### config.mk
export PLATFORM = asap7
export DESIGN_NAME = analysis_scheduler_flat
export DESIGN_NICKNAME = d
export VERILOG_FILES = /design/src/rtl/analyzer_pkg.sv /design/src/rtl/analysis_scheduler_if.sv /design/src/rtl/analysis_scheduler_rr_arbiter2.sv /design/src/rtl/analysis_scheduler.sv /design/src/flat_wrapper.sv
export SDC_FILE = /design/constraint.sdc
export NUM_CORES = 1
export LEC_CHECK = 0
export BUFFER_PORTS_ARGS = -buffer_cell BUFx3_ASAP7_75t_R
export CORE_UTILIZATION = 25
export CORNER = BC
export CTS_CLUSTER_SIZE = 25
export DETAILED_ROUTE_END_ITERATION = 12
export MAX_ROUTING_LAYER = M5
export PLACE_DENSITY_LB_ADDON = 0.15
export SETUP_SLACK_MARGIN = 20.0
export SYNTH_ARGS = -nofsm -noshare
export SYNTH_HDL_FRONTEND = slang
export SYNTH_HIERARCHICAL = 1
export SYNTH_MINIMUM_KEEP_SIZE = 0
export SYNTH_SLANG_ARGS = --single-unit
### constraint.sdc
# times in ps, capacitances in fF
create_clock -name clk -period 650 [get_ports clk]
set_input_delay 130 -clock clk [delete_from_list [all_inputs] [get_ports clk]]
set_output_delay 130 -clock clk [all_outputs]
set_load 2 [all_outputs]
### src/rtl/analyzer_pkg.sv
// Shared definitions for the analysis scheduler: the FSM state type,
// analyzer bank bit positions and the common widths.
package analyzer_pkg;

  // Width of one requester number and of the analyzer input bus
  localparam int DATA_W  = 32;
  // Number of requesters sharing the analyzer bank
  localparam int NUM_REQ = 2;
  // Number of analyzers in the bank
  localparam int NUM_AN  = 3;
  // Width of the WAIT-state cycle timer
  localparam int TIMER_W = 16;
  // Width of the optional statistics counters
  localparam int STAT_W  = 16;

  // Bit positions inside an_done / an_result / rsp_flags
  localparam int IDX_EVEN = 0;
  localparam int IDX_FIB  = 1;
  localparam int IDX_PAL  = 2;

  // Every analyzer has reported
  localparam logic [NUM_AN-1:0] DONE_ALL = 3'b111;

  typedef enum logic [1:0] {
    ST_IDLE,
    ST_ISSUE,
    ST_WAIT,
    ST_RESP
  } state_e;

  // Increment that sticks at the all-ones value instead of wrapping
  function automatic logic [STAT_W-1:0] sat_inc(input logic [STAT_W-1:0] v);
    return (v == '1) ? v : v + STAT_W'(1);
  endfunction

endpackage

### src/rtl/analysis_scheduler_if.sv
// Bundle of the request, analyzer-bank and response signals of the
// analysis scheduler. The slave modport is the scheduler's view, the
// master modport is the view of whatever surrounds it.
interface analysis_scheduler_if;
  import analyzer_pkg::*;

  logic [NUM_REQ-1:0]        req_valid;
  logic [NUM_REQ*DATA_W-1:0] req_data;
  logic [NUM_REQ-1:0]        req_ready;

  logic [DATA_W-1:0]         an_inp;
  logic                      an_go;
  logic [NUM_AN-1:0]         an_done;
  logic [NUM_AN-1:0]         an_result;

  logic                      rsp_valid;
  logic                      rsp_ready;
  logic                      rsp_id;
  logic [NUM_AN-1:0]         rsp_flags;
  logic                      rsp_timeout;

  modport slave (
    input  req_valid, req_data, an_done, an_result, rsp_ready,
    output req_ready, an_inp, an_go, rsp_valid, rsp_id, rsp_flags, rsp_timeout
  );

  modport master (
    output req_valid, req_data, an_done, an_result, rsp_ready,
    input  req_ready, an_inp, an_go, rsp_valid, rsp_id, rsp_flags, rsp_timeout
  );

endinterface

### src/rtl/analysis_scheduler_rr_arbiter2.sv
// Two-way round-robin arbiter: combinational one-hot grant, with a
// register remembering which requester won last. After reset the
// register points at requester 1 so requester 0 wins the first tie.
module rr_arbiter2
  import analyzer_pkg::*;
(
  input  logic               clk,
  input  logic               reset,
  input  logic [NUM_REQ-1:0] req,
  input  logic               accept,
  output logic [NUM_REQ-1:0] grant
);

  logic last_grant_q, last_grant_d;

  // Pick the single requester, or on a tie the one that did not win last
  always_comb begin
    grant = '0;
    case (req)
      2'b01:   grant = 2'b01;
      2'b10:   grant = 2'b10;
      2'b11:   grant = last_grant_q ? 2'b01 : 2'b10;
      default: grant = '0;
    endcase
  end

  // Remember the winner only when the grant is actually taken
  always_comb begin
    last_grant_d = last_grant_q;
    if (accept && (grant != '0)) begin
      last_grant_d = grant[1];
    end
  end

  // Last-grant register
  always_ff @(posedge clk or posedge reset) begin
    if (reset) begin
      last_grant_q <= 1'b1;
    end else begin
      last_grant_q <= last_grant_d;
    end
  end

endmodule

### src/rtl/analysis_scheduler.sv
// Analysis scheduler: accepts a number from one of two requesters,
// starts the three-analyzer bank on it, collects the done/result
// strobes (or gives up after TIMEOUT_CYCLES WAIT cycles) and hands the
// captured flags to a single response consumer.
// Optional feature: define ANALYZER_STATS_EN to add the saturating
// stat_done / stat_timeout response counters.
module analysis_scheduler
  import analyzer_pkg::*;
#(
  parameter int unsigned TIMEOUT_CYCLES = 255
) (
  input  logic clk,
  input  logic reset,
  analysis_scheduler_if.slave bus
`ifdef ANALYZER_STATS_EN
  ,
  output logic [STAT_W-1:0] stat_done,
  output logic [STAT_W-1:0] stat_timeout
`endif
);

  state_e               state_q, state_d;
  logic [DATA_W-1:0]    an_inp_q, an_inp_d;
  logic                 an_go_q, an_go_d;
  logic [NUM_AN-1:0]    mask_q, mask_d;
  logic [NUM_AN-1:0]    flags_q, flags_d;
  logic [TIMER_W-1:0]   timer_q, timer_d;
  logic                 rsp_valid_q, rsp_valid_d;
  logic                 rsp_id_q, rsp_id_d;
  logic [NUM_AN-1:0]    rsp_flags_q, rsp_flags_d;
  logic                 rsp_timeout_q, rsp_timeout_d;

  logic [NUM_REQ-1:0]   arb_req;
  logic [NUM_REQ-1:0]   grant;
  logic                 accept;
  logic [NUM_AN-1:0]    new_mask;
  logic [NUM_AN-1:0]    new_flags;
  logic [TIMER_W:0]     timer_inc;

  // Requests are only offered to the arbiter while the FSM is idle
  assign arb_req = (state_q == ST_IDLE) ? bus.req_valid : '0;
  assign accept  = |grant;

  rr_arbiter2 u_arb (
    .clk    (clk),
    .reset  (reset),
    .req    (arb_req),
    .accept (accept),
    .grant  (grant)
  );

  // The accept pulse is the grant itself, suppressed while in reset
  assign bus.req_ready = reset ? '0 : grant;

  // Next-state and next-output computation for the scheduler FSM
  always_comb begin
    state_d       = state_q;
    an_inp_d      = an_inp_q;
    an_go_d       = 1'b0;
    mask_d        = mask_q;
    flags_d       = flags_q;
    timer_d       = timer_q;
    rsp_valid_d   = rsp_valid_q;
    rsp_id_d      = rsp_id_q;
    rsp_flags_d   = rsp_flags_q;
    rsp_timeout_d = rsp_timeout_q;

    new_mask  = mask_q | bus.an_done;
    new_flags = flags_q | (bus.an_done & ~mask_q & bus.an_result);
    timer_inc = {1'b0, timer_q} + (TIMER_W + 1)'(1);

    case (state_q)
      ST_IDLE: begin
        if (accept) begin
          an_inp_d = grant[1] ? bus.req_data[2*DATA_W-1:DATA_W]
                              : bus.req_data[DATA_W-1:0];
          rsp_id_d = grant[1];
          an_go_d  = 1'b1;
          state_d  = ST_ISSUE;
        end
      end

      ST_ISSUE: begin
        mask_d  = '0;
        flags_d = '0;
        timer_d = '0;
        state_d = ST_WAIT;
      end

      ST_WAIT: begin
        mask_d  = new_mask;
        flags_d = new_flags;
        timer_d = timer_inc[TIMER_W-1:0];
        if (new_mask == DONE_ALL) begin
          rsp_valid_d   = 1'b1;
          rsp_flags_d   = new_flags;
          rsp_timeout_d = 1'b0;
          state_d       = ST_RESP;
        end else if (timer_inc == (TIMER_W + 1)'(TIMEOUT_CYCLES)) begin
          rsp_valid_d   = 1'b1;
          rsp_flags_d   = new_flags;
          rsp_timeout_d = 1'b1;
          state_d       = ST_RESP;
        end
      end

      ST_RESP: begin
        if (bus.rsp_ready) begin
          rsp_valid_d = 1'b0;
          state_d     = ST_IDLE;
        end
      end

      default: begin
        state_d = ST_IDLE;
      end
    endcase
  end

  // FSM state and registered outputs
  always_ff @(posedge clk or posedge reset) begin
    if (reset) begin
      state_q       <= ST_IDLE;
      an_inp_q      <= '0;
      an_go_q       <= 1'b0;
      mask_q        <= '0;
      flags_q       <= '0;
      timer_q       <= '0;
      rsp_valid_q   <= 1'b0;
      rsp_id_q      <= 1'b0;
      rsp_flags_q   <= '0;
      rsp_timeout_q <= 1'b0;
    end else begin
      state_q       <= state_d;
      an_inp_q      <= an_inp_d;
      an_go_q       <= an_go_d;
      mask_q        <= mask_d;
      flags_q       <= flags_d;
      timer_q       <= timer_d;
      rsp_valid_q   <= rsp_valid_d;
      rsp_id_q      <= rsp_id_d;
      rsp_flags_q   <= rsp_flags_d;
      rsp_timeout_q <= rsp_timeout_d;
    end
  end

  assign bus.an_inp      = an_inp_q;
  assign bus.an_go       = an_go_q;
  assign bus.rsp_valid   = rsp_valid_q;
  assign bus.rsp_id      = rsp_id_q;
  assign bus.rsp_flags   = rsp_flags_q;
  assign bus.rsp_timeout = rsp_timeout_q;

`ifdef ANALYZER_STATS_EN
  logic [STAT_W-1:0] stat_done_q, stat_done_d;
  logic [STAT_W-1:0] stat_timeout_q, stat_timeout_d;
  logic              handoff;

  assign handoff = (state_q == ST_RESP) && bus.rsp_ready;

  // Count each response as it leaves, split by how it was closed
  always_comb begin
    stat_done_d    = stat_done_q;
    stat_timeout_d = stat_timeout_q;
    if (handoff) begin
      if (rsp_timeout_q) begin
        stat_timeout_d = sat_inc(stat_timeout_q);
      end else begin
        stat_done_d = sat_inc(stat_done_q);
      end
    end
  end

  // Statistics counters
  always_ff @(posedge clk or posedge reset) begin
    if (reset) begin
      stat_done_q    <= '0;
      stat_timeout_q <= '0;
    end else begin
      stat_done_q    <= stat_done_d;
      stat_timeout_q <= stat_timeout_d;
    end
  end

  assign stat_done    = stat_done_q;
  assign stat_timeout = stat_timeout_q;
`endif

endmodule

### src/flat_wrapper.sv
// flat-port wrapper written by rule: the top's interface ports become plain ports
module analysis_scheduler_flat import analyzer_pkg::*;
#(
  parameter int unsigned TIMEOUT_CYCLES = 255
)
  (clk, reset, bus_req_valid, bus_req_data, bus_an_done, bus_an_result, bus_rsp_ready, bus_req_ready, bus_an_inp, bus_an_go, bus_rsp_valid, bus_rsp_id, bus_rsp_flags, bus_rsp_timeout);
  analysis_scheduler_if bus_i ();
  input  logic clk;
  input  logic reset;
  input wire logic [$bits(bus_i.req_valid)-1:0] bus_req_valid;
  input wire logic [$bits(bus_i.req_data)-1:0] bus_req_data;
  input wire logic [$bits(bus_i.an_done)-1:0] bus_an_done;
  input wire logic [$bits(bus_i.an_result)-1:0] bus_an_result;
  input wire logic [$bits(bus_i.rsp_ready)-1:0] bus_rsp_ready;
  output wire logic [$bits(bus_i.req_ready)-1:0] bus_req_ready;
  output wire logic [$bits(bus_i.an_inp)-1:0] bus_an_inp;
  output wire logic [$bits(bus_i.an_go)-1:0] bus_an_go;
  output wire logic [$bits(bus_i.rsp_valid)-1:0] bus_rsp_valid;
  output wire logic [$bits(bus_i.rsp_id)-1:0] bus_rsp_id;
  output wire logic [$bits(bus_i.rsp_flags)-1:0] bus_rsp_flags;
  output wire logic [$bits(bus_i.rsp_timeout)-1:0] bus_rsp_timeout;
  assign bus_i.req_valid = bus_req_valid;
  assign bus_i.req_data = bus_req_data;
  assign bus_i.an_done = bus_an_done;
  assign bus_i.an_result = bus_an_result;
  assign bus_i.rsp_ready = bus_rsp_ready;
  assign bus_req_ready = bus_i.req_ready;
  assign bus_an_inp = bus_i.an_inp;
  assign bus_an_go = bus_i.an_go;
  assign bus_rsp_valid = bus_i.rsp_valid;
  assign bus_rsp_id = bus_i.rsp_id;
  assign bus_rsp_flags = bus_i.rsp_flags;
  assign bus_rsp_timeout = bus_i.rsp_timeout;
  analysis_scheduler #(.TIMEOUT_CYCLES(TIMEOUT_CYCLES)) u_core (.clk(clk), .reset(reset), .bus(bus_i));
endmodule
Word level (Yosys, flattened, before mapping)
Index checks and enable logic that the tools add are counted.
{"block": "totals", "word_cells": 61, "reg_bits": 64, "inputBits": 75, "out_inout_bits": 41}
{"block": "op_classes", "eq_ne": 11, "n_mux": 22, "addsub": 1, "n_bitwise": 5, "reduce_logical": 11}
{"op": "$mux 32", "count": 1}
{"op": "$pmux 16 s2", "count": 1}
{"op": "$add 16x1->17 const B", "count": 1}
{"op": "$eq 17x8->1 const B", "count": 1}
{"op": "$mux 2", "count": 7}
{"op": "$pmux 3 s2", "count": 2}
{"op": "$eq 2x2->1 const B", "count": 4}
{"op": "$pmux 2 s4", "count": 1}
{"op": "$reduce_bool 2->1", "count": 4}
{"op": "$and 3x3->3", "count": 2}
{"op": "$mux 1", "count": 6}
{"op": "$mux 3", "count": 2}
{"op": "$or 3x3->3", "count": 2}
{"op": "$pmux 2 s3", "count": 1}
{"op": "$reduce_and 3->1", "count": 2}
{"op": "$eq 2x1->1 const B", "count": 2}
{"op": "$ne 2x2->1 const B", "count": 2}
{"op": "$reduce_and 2->1", "count": 2}
{"op": "$eq 3x3->1 const B", "count": 1}
{"op": "$ne 3x1->1 const B", "count": 1}
{"op": "$not 3->3", "count": 1}
{"op": "$logic_not 2->1", "count": 1}
{"op": "$pmux 1 s2", "count": 1}
{"op": "$reduce_or 2->1", "count": 1}
{"op": "$logic_and 1x1->1", "count": 1}

Depth between registers and ports, before layout
Gate-level depths: netlist of the first run.
{"block": "logic_depth", "word_depth": 7, "depth_mapped": 12, "depth_no_buf": 8}

By module
Netlist of the first run, hierarchy kept.
{"module": "analysis_scheduler", "seq_area_each_um2": 23.882, "instances": 1, "cells_per_inst": 404, "area_each_um2": 53.436}
{"module": "rr_arbiter2", "seq_area_each_um2": 0.379, "instances": 1, "cells_per_inst": 9, "area_each_um2": 1.021}

Worst setup path before layout of the first run
No wires, ideal clock.
{"block": "synth_path", "path_type": "input to output", "from": "in reset", "to": "out bus_req_ready[0]", "path_stages": 2, "path_slack_ps": 213.8, "required_ps": 520.0, "n_path_buf": 0, "arrival_time_ps": 306.2, "path_cell_list": "INVx1 > AND2x2"}
{"block": "synth_via", "elab_chain_len": 1}
{"item": "start: declaration", "line_no": "flat_wrapper.sv:9", "rtl": "input logic reset;"}
{"item": "$mux 2", "line_no": "analysis_scheduler.sv:53", "rtl": "assign bus.req_ready = reset ? '0 : grant;"}
{"item": "end: declaration", "line_no": "flat_wrapper.sv:15", "rtl": "output wire logic [$bits(bus_i.req_ready)-1:0] bus_req_ready;"}
Every way passes these cells.

Worst setup path in the final report of the first run
{"block": "layout_path", "from": "in bus_req_valid[0]", "to": "reg u_core.an_inp_q[21] (netlist: u_core/bus.an_inp[21])"}
{"block": "layout_via", "elab_chain_len": 5, "elab_cells_between_ends": 8, "classes_between": "eq/ne: 3; mux: 3; reduce/logical: 2"}
{"item": "start: declaration", "line_no": "flat_wrapper.sv:10", "rtl": "input wire logic [$bits(bus_i.req_valid)-1:0] bus_req_valid;"}
{"item": "$mux 2 (*)", "line_no": "analysis_scheduler.sv:41", "rtl": "assign arb_req = (state_q == ST_IDLE) ? bus.req_valid : '0;"}
{"item": "named net u_core.arb_req[0]", "line_no": "analysis_scheduler.sv:33", "rtl": "logic [NUM_REQ-1:0] arb_req;"}
{"item": "$eq 2x2->1 / $eq 2x1->1 (equally long branches)", "line_no": "analysis_scheduler_rr_arbiter2.sv:19", "rtl": "case (req)"}
{"item": "$pmux 2 s3 (*)", "line_no": "analysis_scheduler_rr_arbiter2.sv:19"}
{"item": "named net u_core.grant[1]", "line_no": "analysis_scheduler.sv:34", "rtl": "logic [NUM_REQ-1:0] grant;"}
{"item": "$reduce_or 2->1", "line_no": "analysis_scheduler.sv:42", "rtl": "assign accept = |grant;"}
{"item": "$reduce_and 2->1 (no line)"}
{"item": "end signal: assignment", "line_no": "analysis_scheduler.sv:135", "rtl": "an_inp_q <= an_inp_d;"}
{"item": "end: declaration", "line_no": "analysis_scheduler.sv:23", "rtl": "logic [DATA_W-1:0] an_inp_q, an_inp_d;"}
Mark *: on every way through the listed nets, which the timed path passes. The rest lies on a longest branch.
A chain may end at the register's enable or synchronous reset.

==> results.txt, run 1 <==
* Outcome: completed
- Of the available clock period, the critical path in the final layout requires 0.6144.
* Full die area: 280.8 sq um
- Floorplan die height: 16.76 um
- Worst setup skew after layout: 2.334 ps
* Routed length per placed instance: 1.879 um
- Counting flops and latches in the post-synthesis netlist gives 64.
- TritonCTS buffer count: 9
- Setup violations, final: 0
- Cell count after synthesis: 413
- Using the TritonRoute via totals, the vias-per-cell ratio works out to 6.105.
- TritonCTS built the clock tree.
- The number of different library cells used by synthesis comes to 32.
* GR Overflow Total: 0
- The worst setup path is launched from an input pin.
* Clock Sink Count: 64
* Number of levels in the clock H-tree: 3
* Starting density of the core: 0.2543
- Total chip power: 0.6880 mW
* Hold Worst Slack: 39.47 ps
- Once the clock tree was built, the resizer swapped 0 gates to a different size.
- Antenna cells: 0
- After the last flow step, the layout net total stands at 656.
- Once placement finished, the instance area stood at 68.91 sq um.
* Final hold violations: 0
- FILL cells: 1,114
- Area growth from synthesis to layout: 29.43%
- In the global route stage, overall resource usage came out at 0.07285.
- Adding up every negative setup slack in the final design gives 0 ps.
- Data required time of the critical path: 682 ps
* Number of hold buffers added after CTS: 0
- Along the worst path, the maximum fanout reaches 66.
- The count of final max-slew check failures is 0.
- Crit end category: flop
* Number of buffers added on ports: 115
- Area of all placed cells without fillers: 70.48 sq um
- IR drop worst, VDD: 1800 uV
- The clock passes through at most 2 buffers.
- Buffers added to address setup during post-CTS repair amount to 0.
- Sequential element share of the synthesized area: 0.4455
- Detailed placement finished with a half-perimeter wire length of 971.5 um.
* Post-Syn Area: 54.46 sq um
- For this block, the routed nets add up to 1302 um of wire.
- Once layout is complete, the utilization of the core stands at 0.3291.
* Critical Path AT: 431 ps
* Largest net degree at the start of global routing: 67
- Setup repair after global routing missed its margin: false
- Of the cells placed in the final design, the portion with a size suffix greater than 1 is 0.3333.
- The later pin in the worst-skew pair is clocked with a latency of 47 ps.
- Actual transition at the worst max-transition pin: 145.0 ps
- In this run the remaining antenna-violating nets after routing total 0.
- CTS placed an instance of BUFx4_ASAP7_75t_R at the clock tree root.
- First-pass DRT Iterations: 3
- Routability congestion estimate from global placement: 0.5918
- Min Clock Period, post-route: 399.3 ps
- Max Cap Violations: 0
- The initialized floorplan defines 54 standard-cell rows.
- Number of warnings printed during yosys synthesis: 34
- P_leak: 37.48 nW
- For this design the ratio of total power to cell area is 9761 mW/mm^2.
- Clock transition at the registers of the reported paths: 17 ps
* Headroom to the max-slew limit: 0.5468
* Vias in the first global route: 4,042
- Highest clock rate: 2504 MHz
- Drt first-iter violations: 97
- Ports: 116
* Die span in x: 16.76 um
- Wire length of the first global-routing pass: 2048 um
- Summing over every cut layer, the via total after detailed routing is 4,231.
- The tightest min-delay check is of the reg2reg type.
* Core region area: 214.2 sq um
- The setup path with the least slack is of type in2reg.
- DRC violations left: 0
- Averaged over all synthesized cells, the footprint is 0.1319 sq um.
## flip-flops by register name (all words and copies together), names as in the netlist
| register | flops |
|---|---|
| u_core/state_q | 2 |
| u_core/bus.an_go | 1 |
| u_core/bus.rsp_timeout | 1 |
| u_core/mask_q | 3 |
| u_core/bus.rsp_valid | 1 |
| u_core/flags_q | 3 |
| u_core/u_arb/last_grant_q | 1 |
| u_core/bus.rsp_id | 1 |
| u_core/bus.an_inp | 32 |
| u_core/timer_q | 16 |
| u_core/bus.rsp_flags | 3 |
## critical path: stages
cell	delay [ps]
BUFx3_ASAP7_75t_R	10
AND3x1_ASAP7_75t_R	22
INVx1_ASAP7_75t_R	11
OA21x2_ASAP7_75t_R	20
BUFx3_ASAP7_75t_R	54
OR2x2_ASAP7_75t_R	37
NAND3x1_ASAP7_75t_R	18
INVx1_ASAP7_75t_R	57
OA211x2_ASAP7_75t_R	56
AOI21x1_ASAP7_75t_R	10
## logic make-up after synthesis
family / count (synthesis) / synth area share
buffers and inverters: 123 / 0.1124
AND/OR/NAND/NOR: 104 / 0.1767
other: 2 / 0.001606
flip-flops: 64 / 0.4455
AO/OA/AOI/OAI: 113 / 0.2428
XOR/XNOR: 7 / 0.02088
## power breakdown
group | switching [mW] | total, mW | internal (mW)
sequential | 0.0576 | 0.280 | 0.222
clock | 0.0593 | 0.108 | 0.0492
combinational | 0.152 | 0.300 | 0.147
## path summary, 6_finish.rpt
kind                                       start  depth (start not counted)  slack, ps                        end
min                        u_core/bus.an_inp[23]                          1         39      u_core/bus.an_inp[23]
max                             bus_req_valid[0]                         10        251      u_core/bus.an_inp[21]
min reg2reg                u_core/bus.an_inp[23]                          1         39      u_core/bus.an_inp[23]
min in group asynchronous                  reset                          2         78  u_core/u_arb/last_grant_q
max reg2reg                    u_core/state_q[0]                          9        251      u_core/bus.an_inp[21]
max in group asynchronous                  reset                          3        474         u_core/timer_q[11]
## per-stage QoR
| stage | setup slack (ps) | instances |
|---|---|---|
| 3_3_place_gp | 202.9 | 678 |
| 5_1_grt | 229.2 | 693 |
| 3_5_place_dp | 198.9 | 678 |
| 6_report | 250.7 | 693 |
| 2_1_floorplan | 213.8 | 475 |
| 4_1_cts | 246.0 | 693 |
## routing by layer
metal / wire length, um / vias up / share of wire / track usage
M7: 0 / - / 0 / -
M5: 51 / 0 / 0.039 / 0.02146
M3: 563 / 208 / 0.43 / 0.09706
M4: 83 / 57 / 0.064 / 0.01530
M2: 603 / 2336 / 0.46 / 0.1428
M6: 0 / 0 / 0 / -
M1: - / 1630 / - / -
## area by class of cell
type	count	area, sq um	share of cell area
Clock inverter	4	0.3499	0.004965
Sequential cell	64	24.26	0.3442
Timing Repair Buffer	118	10.32	0.1465
Clock buffer	11	1.225	0.01738
Tie cell	64	2.799	0.03972
Inverter	100	4.389	0.06227
Tap cell	108	3.149	0.04468
Multi-Input combinational cell	224	23.98	0.3403
## cells in the mapped netlist
master	count	area share
OR4x2_ASAP7_75t_R	1	0.0021
AO32x1_ASAP7_75t_R	6	0.013
AOI21x1_ASAP7_75t_R	35	0.075
OR4x1_ASAP7_75t_R	7	0.013
AND3x1_ASAP7_75t_R	13	0.021
OAI22x1_ASAP7_75t_R	4	0.011
AND5x1_ASAP7_75t_R	2	0.0043
BUFx2_ASAP7_75t_R	22	0.029
AND2x2_ASAP7_75t_R	11	0.018
OA222x2_ASAP7_75t_R	1	0.0032
XNOR2x1_ASAP7_75t_R	1	0.0032
NAND2x1_ASAP7_75t_R	39	0.063
OR2x2_ASAP7_75t_R	3	0.0048
OR5x1_ASAP7_75t_R	3	0.0064
XNOR2x2_ASAP7_75t_R	6	0.018
NAND3x1_ASAP7_75t_R	2	0.0059
OA21x2_ASAP7_75t_R	2	0.0037
OAI21x1_ASAP7_75t_R	4	0.0086
DFFASRHQNx1_ASAP7_75t_R	64	0.45
AOI22x1_ASAP7_75t_R	5	0.013
INVx1_ASAP7_75t_R	100	0.080
NOR2x1_ASAP7_75t_R	8	0.013
AO222x2_ASAP7_75t_R	1	0.0032
OA211x2_ASAP7_75t_R	35	0.075
AND4x1_ASAP7_75t_R	2	0.0037
AO22x1_ASAP7_75t_R	6	0.014
NOR3x1_ASAP7_75t_R	1	0.0029
BUFx6f_ASAP7_75t_R	1	0.0027
AO21x2_ASAP7_75t_R	1	0.0019
AO21x1_ASAP7_75t_R	13	0.021
OR3x1_ASAP7_75t_R	12	0.019
TIEHIx1_ASAP7_75t_R	2	0.0016
## layout by cell type (no fill, tap or decap), types with 2 or more instances in the layout
cell and count:
OAI22x1_ASAP7_75t_R 4, XNOR2x2_ASAP7_75t_R 6, OR3x1_ASAP7_75t_R 12, AOI21x1_ASAP7_75t_R 35, BUFx3_ASAP7_75t_R 118, OA211x2_ASAP7_75t_R 35, NOR2x1_ASAP7_75t_R 8, DFFASRHQNx1_ASAP7_75t_R 64
BUFx4_ASAP7_75t_R 9, NAND2x1_ASAP7_75t_R 39, AND5x1_ASAP7_75t_R 2, AND2x2_ASAP7_75t_R 11, INVx1_ASAP7_75t_R 99, AO32x1_ASAP7_75t_R 6, AO22x1_ASAP7_75t_R 6, AOI22x1_ASAP7_75t_R 5
OR4x1_ASAP7_75t_R 7, AND3x1_ASAP7_75t_R 13, INVx4_ASAP7_75t_R 2, NAND3x1_ASAP7_75t_R 2, AO21x1_ASAP7_75t_R 13, AND4x1_ASAP7_75t_R 2, OAI21x1_ASAP7_75t_R 4, OA21x2_ASAP7_75t_R 2
OR5x1_ASAP7_75t_R 3, OR2x2_ASAP7_75t_R 3, TIEHIx1_ASAP7_75t_R 64
No activity file was read; power rests on OpenSTA's default activity.
==> run 2: changes to the inputs <==
==> constraint.sdc (replaced) <==
# times in ps, capacitances in fF
create_clock -name clk -period 320 [get_ports clk]
set_input_delay 64 -clock clk [delete_from_list [all_inputs] [get_ports clk]]
set_output_delay 64 -clock clk [all_outputs]
set_load 2 [all_outputs]
==> run 2 against run 1 <==
Routed wire length is 1.9% higher. Cell count is 1.3% higher. Critical path type is now reg2out. Sequential power is 95% higher. Critical path depth is 4 lower. Sequential cell count stayed put. First-iteration DRC count is 65% higher. Largest cell class unchanged.
==> results.txt, run 2 (synthesized netlist as in run 1, its figures left out) <==
- The run finished with clean final reports.
- The number of flip-flops in the largest register was 32 (unchanged).
- The overall die height came to 16.76 um (unchanged).
- Chain of cells forming the critical path: BUFx6f -> AND3x2 -> OA21x2 -> BUFx16f -> AND2x4 -> BUFx3
- The number of rows created at floorplan came to 54 (unchanged).
* Sum of buffers and inverters on the critical path: 3 (-1)
- The tightest min-delay check is of the in2async type.
* Full die area: 280.8 sq um (unchanged)
* IR drop worst, VDD: 4596 uV (+160%)
* GR Overflow Total: 0 (unchanged)
- Maximum root-to-sink buffer count: 2 (unchanged)
- Number of levels in the clock H-tree: 3 (unchanged)
- The critical path arrival came to 227 ps (-204 ps).
* FILL cells: 1,100 (-1.3%)
- Setup repair after global routing missed its margin: false
- Top library cells by usage in the layout, fill and taps aside: 124 x BUFx3_ASAP7_75t_R, 99 x INVx1_ASAP7_75t_R, 64 x DFFASRHQNx1_ASAP7_75t_R, 64 x TIEHIx1_ASAP7_75t_R, 39 x NAND2x1_ASAP7_75t_R
- Min Clock Period, post-route: 291.0 ps
- The maximum number of pins on one net before global-route repair came to 67 (unchanged).
- The total clock buffers created by CTS came to 9 (unchanged).
* First-pass DRT Iterations: 4 (+1)
- The largest fanout of any net on the critical path came to 66 (unchanged).
- The post-route worst hold slack was 10.80 ps (-28.67 ps).
* Slowest cell on the critical path: DFFASRHQNx1_ASAP7_75t_R
- The number of violations of the max-capacitance limit was 0 (unchanged).
* Crit end category: primary output
- Vias in the first global route: 4,160 (+2.9%)
* Core region area: 214.2 sq um (unchanged)
- The area growth from synthesis to layout is 31.49%.
- Data required time of the critical path: 256 ps (-426 ps)
* P_leak: 38.72 nW (+3.3%)
- Highest clock rate: 3436 MHz
- The worst slew margin relative to its limit was 0.6240 (+0.07714).
- Ports: 116 (unchanged)
* Number of buffers added on ports: 115 (unchanged)
- TritonCTS built the clock tree.
- The post-layout instance area came to 71.60 sq um (+1.6%).
- The clock insertion delay at the later pin of the skew report is 47 ps (about the same).
- The post-detailed-placement cell area was 69.40 sq um (+0.72%).
* Antenna cells: 0 (unchanged)
* Routed length per placed instance: 1.890 um (+0.61%)
- Worst setup skew after layout: 2.624 ps (+0.2901 ps)
- Category of cells accounting for the largest share of critical-path delay: buffers and inverters
* Actual transition at the worst max-transition pin: 120.3 ps (-24.68 ps)
- Share of final-layout standard cells stronger than drive strength 1: 0.3451 (+0.01178)
- Type of origin of the critical path: flop
* DRT antenna net count: 0 (unchanged)
- Clock transition at the registers of the reported paths: 17 ps (about the same)
* CTS root buf: BUFx4_ASAP7_75t_R
* Starting density of the core: 0.2543 (unchanged)
* Vias per Instance: 6.189 (+1.4%)
- The delay contributed by the slowest stage of the critical path is 47 ps (-9 ps).
- Leaving out fill and tap cells, the most frequent cell in the layout is BUFx3_ASAP7_75t_R.
* GRT Util Overall: 0.07446 (+0.001613)
* Setup violations, final: 0 (unchanged)
- Of the available clock period, the critical path in the final layout requires 0.9094.
* HPWL after DPL: 979.3 um (+0.80%)
- Final total negative setup slack: 0 ps (unchanged)
* Fin. max-slew vios: 0 (unchanged)
* Wire length after detailed routing: 1327 um (+1.9%)
* PwrDens: 19,950 mW/mm^2 (+100%)
- Drt first-iter violations: 160 (+65%)
- Vias after detailed routing: 4,345 (+2.7%)
- The residual DRC count was 0 (unchanged).
* Wire length of the first global-routing pass: 2074 um (+1.3%)
- Die span in x: 16.76 um (unchanged)
* Final hold violations: 0 (unchanged)
- Crit Path Class: reg2out
- The count of hold buffers inserted by post-cts repair came to 0 (unchanged).
- Routability congestion estimate from global placement: 0.5660 (-4.4%)
* Total number of nets in the final design: 664 (+1.2%)
- Clock Sink Count: 64 (unchanged)
-- run 2: cell type report --
cell class / count / area [sq um] / area share
Tap cell: 108 / 3.149 / 0.04398
Multi-Input combinational cell: 224 / 24.06 / 0.3360
Inverter: 100 / 4.389 / 0.06129
Clock inverter: 4 / 0.3353 / 0.004683
Timing Repair Buffer: 126 / 11.31 / 0.1580
Tie cell: 64 / 2.799 / 0.03910
Clock buffer: 12 / 1.298 / 0.01812
Sequential cell: 64 / 24.26 / 0.3388
-- run 2: path summary, 6_finish.rpt --
path | start | end | slack (ps) | depth (start not counted)
max | u_core/state_q[1] | bus_req_ready[1] | 29 | 6
min | reset | u_core/u_arb/last_grant_q | 11 | 2
max reg2reg | u_core/state_q[1] | u_core/timer_q[4] | 55 | 8
min reg2reg | u_core/bus.an_inp[6] | u_core/bus.an_inp[6] | 39 | 1
max in group asynchronous | reset | u_core/timer_q[4] | 209 | 3
min in group clk | bus_an_done[2] | u_core/mask_q[2] | 31 | 2
-- run 2: metal layers --
metal / GRT usage / up-vias / part of all wire / wire length (um)
M7: - / - / 0 / 0
M6: - / 0 / 0 / 0
M5: 0.02262 / 0 / 0.047 / 62
M4: 0.01780 / 59 / 0.061 / 81
M3: 0.09834 / 213 / 0.42 / 563
M2: 0.1444 / 2426 / 0.47 / 621
M1: - / 1647 / - / -
-- run 2: what timing repair did --
action | 4_1_cts | 5_1_grt
pin swaps | 0 | 2
setup buffers | 0 | 3
endpoints found under the setup margin | 1 | 1
resized for setup | 4 | 5
-- run 2: power by group --
group	internal, mW	switching [mW]
registers	0.452	0.0956
clock network	0.103	0.121
logic	0.318	0.339
-- run 2: stage by stage --
step	setup WS [ps]	instances	utilization	power (mW)
finish	28.98	702	0.3344	1.428
floorplan	28.60	475	-	0.9877
global route	21.10	702	0.3344	1.488
CTS	22.06	699	0.3324	1.430
global placement	37.81	683	0.3241	1.201
detailed placement	34.98	683	0.3241	1.205
==> run 3: changes to the inputs <==
==> constraint.sdc (replaced) <==
# times in ps, capacitances in fF
create_clock -name clk -period 320 [get_ports clk]
set_input_delay 16 -clock clk [delete_from_list [all_inputs] [get_ports clk]]
set_output_delay 16 -clock clk [all_outputs]
set_load 2 [all_outputs]
==> run 3 against run 2 <==
Count of clock-buffer cells in the layout rose by 1. Clock power is essentially flat. Non-clock buffer count grew 75. Cell count is 10% higher. Register-to-register slack improved by 6 ps. Setup slack improved by 10 ps. Routed wire length increased by 3.8%. Combinational power grew 1%.
==> results.txt, run 3 (synthesized netlist as in run 1, its figures left out) <==
- Relative contribution of the clock network to total power: 0.158 (about the same)
* Worst setup skew after layout: 3.019 ps (+0.3952 ps)
* Min Clock Period, post-route: 280.5 ps (-10.48 ps)
- Number of levels in the clock H-tree: 3 (unchanged)
* Cell row count: 54 (unchanged)
* Number of buffers added on ports: 115 (unchanged)
- The number of nets at the end of the flow was 739 (+11%).
* Net switching power: 0.5441 mW (-2.0%)
- Total chip power: 1.441 mW (+0.92%)
- The path length in cells of the critical path is 6 (unchanged).
- Crit end category: primary output
- Antenna cells: 0 (unchanged)
* Most frequent standard cell in the layout excluding fill and tap cells: BUFx3_ASAP7_75t_R
- In the layout the commonest cells are 121 x BUFx3_ASAP7_75t_R, 98 x INVx1_ASAP7_75t_R, 79 x BUFx2_ASAP7_75t_R, 64 x DFFASRHQNx1_ASAP7_75t_R, 64 x TIEHIx1_ASAP7_75t_R.
* Setup repair after global routing missed its margin: false
* Final worst-path cycle share: 0.8767 (-0.03276)
- CTS root buf: BUFx4_ASAP7_75t_R
- The worst reg-to-reg path cell count is 8 (unchanged).
- Relative contribution of combinational cells to total power: 0.462 (+0.002)
- Placed insts: 682 (-0.15%)
- Along the worst hold path, the cell count comes to 4.
- The clock tree buffer depth was 2 (unchanged).
* GR Overflow Total: 0 (unchanged)
- The required time of the critical path was 304 ps (+48 ps).
* Finished Layout Cells: 774 (+10%)
* Actual transition at the worst max-transition pin: 138.1 ps (+17.78 ps)
- The min-delay analysis places its worst path in the category in2reg.
- Wire length of the first global-routing pass: 2189 um (+5.5%)
- The buffers plus inverters on the worst setup path was 3 (unchanged).
* Ports: 116 (unchanged)
* Final total negative setup slack: 0 ps (unchanged)
- The DRC marker count from the first detailed-route iteration is 97 (-39%).
- Chain of cells forming the critical path: BUFx3 -> AND3x1 -> OA21x2 -> BUFx4 -> AND2x2 -> BUFx3
* Worst-case register-to-register setup slack: 61 ps (+6 ps)
- The count of final max-slew check failures is 0 (unchanged).
- The total global routing track utilization is 0.07874 (+0.004272).
- Vias per Instance: 5.859 (-5.3%)
- The starting density of the core is 0.2543 (unchanged).
* Full die area: 280.8 sq um (unchanged)
- The fraction of layout instances using a drive strength above 1 was 0.4159 (+0.07080).
- The critical path arrival was 265 ps (+38 ps).
* First-pass DRT Iterations: 3 (-1)
- Vias after detailed routing: 4,535 (+4.4%)
* Cell internal pwr: 0.8971 mW (+2.8%)
- Maximum net fanout on the critical path: 66 (unchanged)
* Setup violations, final: 0 (unchanged)
- CP most frequent cell: BUFx3_ASAP7_75t_R
- Switching share of power: 0.3775 (-0.01136)
* Core region area: 214.2 sq um (unchanged)
* Hold Worst Slack: 2.588 ps (-8.214 ps)
- Seq pwr share: 0.380 (-0.003)
- The slowest stage of the critical path is the BUFx4_ASAP7_75t_R cell.
- The worst setup path is launched from a flop.
- PwrDens: 18,800 mW/mm^2 (-5.7%)
* Wire length after detailed routing: 1377 um (+3.8%)
- The number of sinks driven by the clock tree came to 64 (unchanged).
- Category of cells accounting for the largest share of critical-path delay: buffers and inverters
- The mean routed wirelength per cell was 1.779 um (-5.9%).
- The delay contributed by the slowest stage of the critical path was 46 ps (-2 ps).
- The worst slew margin relative to its limit is 0.5684 (-0.05556).
- Clock transition at the registers of the reported paths: 16 ps (about the same)
- The weighted congestion reported at the end of routability-driven placement came to 0.5767 (+1.9%).
- The overall die height was 16.76 um (unchanged).
- Utilization after layout: 0.3580 (+0.02362)
- Largest net degree at the start of global routing: 67 (unchanged)
* Clock tree from TritonCTS: done
- Highest clock rate: 3565 MHz (+3.7%)
- Area growth from synthesis to layout: 40.78%
- Max Cap Violations: 0 (unchanged)
- Crit Path Class: reg2out
- DRC violations left: 0 (unchanged)
- The die boundary width came to 16.76 um (unchanged).
* P_leak: 41.39 nW (+6.9%)
- Number of flip-flops in the largest register: 32 (unchanged)
- Worst-skew pair later-pin latency: 46 ps (about the same)
* Vias in the first global route: 4,406 (+5.9%)
* DRT antenna net count: 0 (unchanged)
- The total clock buffers created by CTS is 9 (unchanged).
- The flow ran to the end, and the final reports show no timing, DRC or antenna violations.
- The sum of net half-perimeters after detailed placement was 963.8 um (-1.6%).
* Final hold violations: 0 (unchanged)
- IR drop worst, VDD: 3737 uV (-19%)
[run 3: changes by cell type in the layout (fill, tap and decap cells not counted), sizes merged]
cell / previous run / this run
BUF: 138 / 214
INV: 104 / 100
[run 3: through the flow]
stage	worst slack [ps]	area, sq um
final	39.47	76.66
after global routing	26.38	76.66
after CTS	27.65	76.63
after detailed placement	30.15	69.26
after global placement	33.64	69.26
after floorplan	28.60	57.17
[run 3: tightest hold or removal path, cell delays in order]
cell                 delay (ps)
BUFx2_ASAP7_75t_R            10
BUFx3_ASAP7_75t_R            12
AND3x1_ASAP7_75t_R           18
AOI21x1_ASAP7_75t_R           6
[run 3: what timing repair did]
item / in CTS / in global routing
setup buffers: 0 / 0
hold endpoints to repair: 47 / 0
endpoints found under the setup margin: 0 / 33
hold buffers: 79 / 0
resized for setup: 0 / 2
[run 3: metal layers]
metal / routed length (um) / vias to the layer above / global-route usage
M5: 47 / 0 / 0.01671
M6: 0 / 0 / -
M7: 0 / - / -
M3: 612 / 214 / 0.1093
M1: - / 1794 / -
M2: 622 / 2474 / 0.1483
M4: 96 / 53 / 0.02350
[run 3: power groups by stage]
| stage | combinational [mW] | clock (mW) | sequential (mW) |
|---|---|---|---|
| 6_report | 0.665 | 0.228 | 0.548 |
| 5_1_grt | 0.700 | 0.242 | 0.556 |
| 4_1_cts | 0.674 | 0.232 | 0.549 |
| 3_5_place_dp | 0.650 | 0 | 0.557 |
| 3_3_place_gp | 0.648 | 0 | 0.555 |
| 2_1_floorplan | 0.446 | 0 | 0.543 |
[run 3: path summary, 6_finish.rpt]
| path | from | to |
|---|---|---|
| max in group asynchronous | reset | u_core/bus.an_inp[5] |
| setup / recovery | u_core/state_q[0] | bus_req_ready[1] |
| hold / removal | bus_rsp_ready | u_core/state_q[1] |
| hold reg to reg | u_core/bus.an_inp[6] | u_core/bus.an_inp[6] |
| setup reg to reg | u_core/state_q[0] | u_core/bus.an_inp[12] |
| min in group asynchronous | reset | u_core/u_arb/last_grant_q |
[run 3: area by class of cell]
cell class / count / area [sq um]
clock buffer: 13 / 1.618
tap: 108 / 3.149
inverter: 100 / 4.403
fill: 1086 / 137.5
multi-input combinational: 224 / 23.98
tie: 64 / 2.799
timing repair buffer: 201 / 16.45
sequential: 64 / 24.26
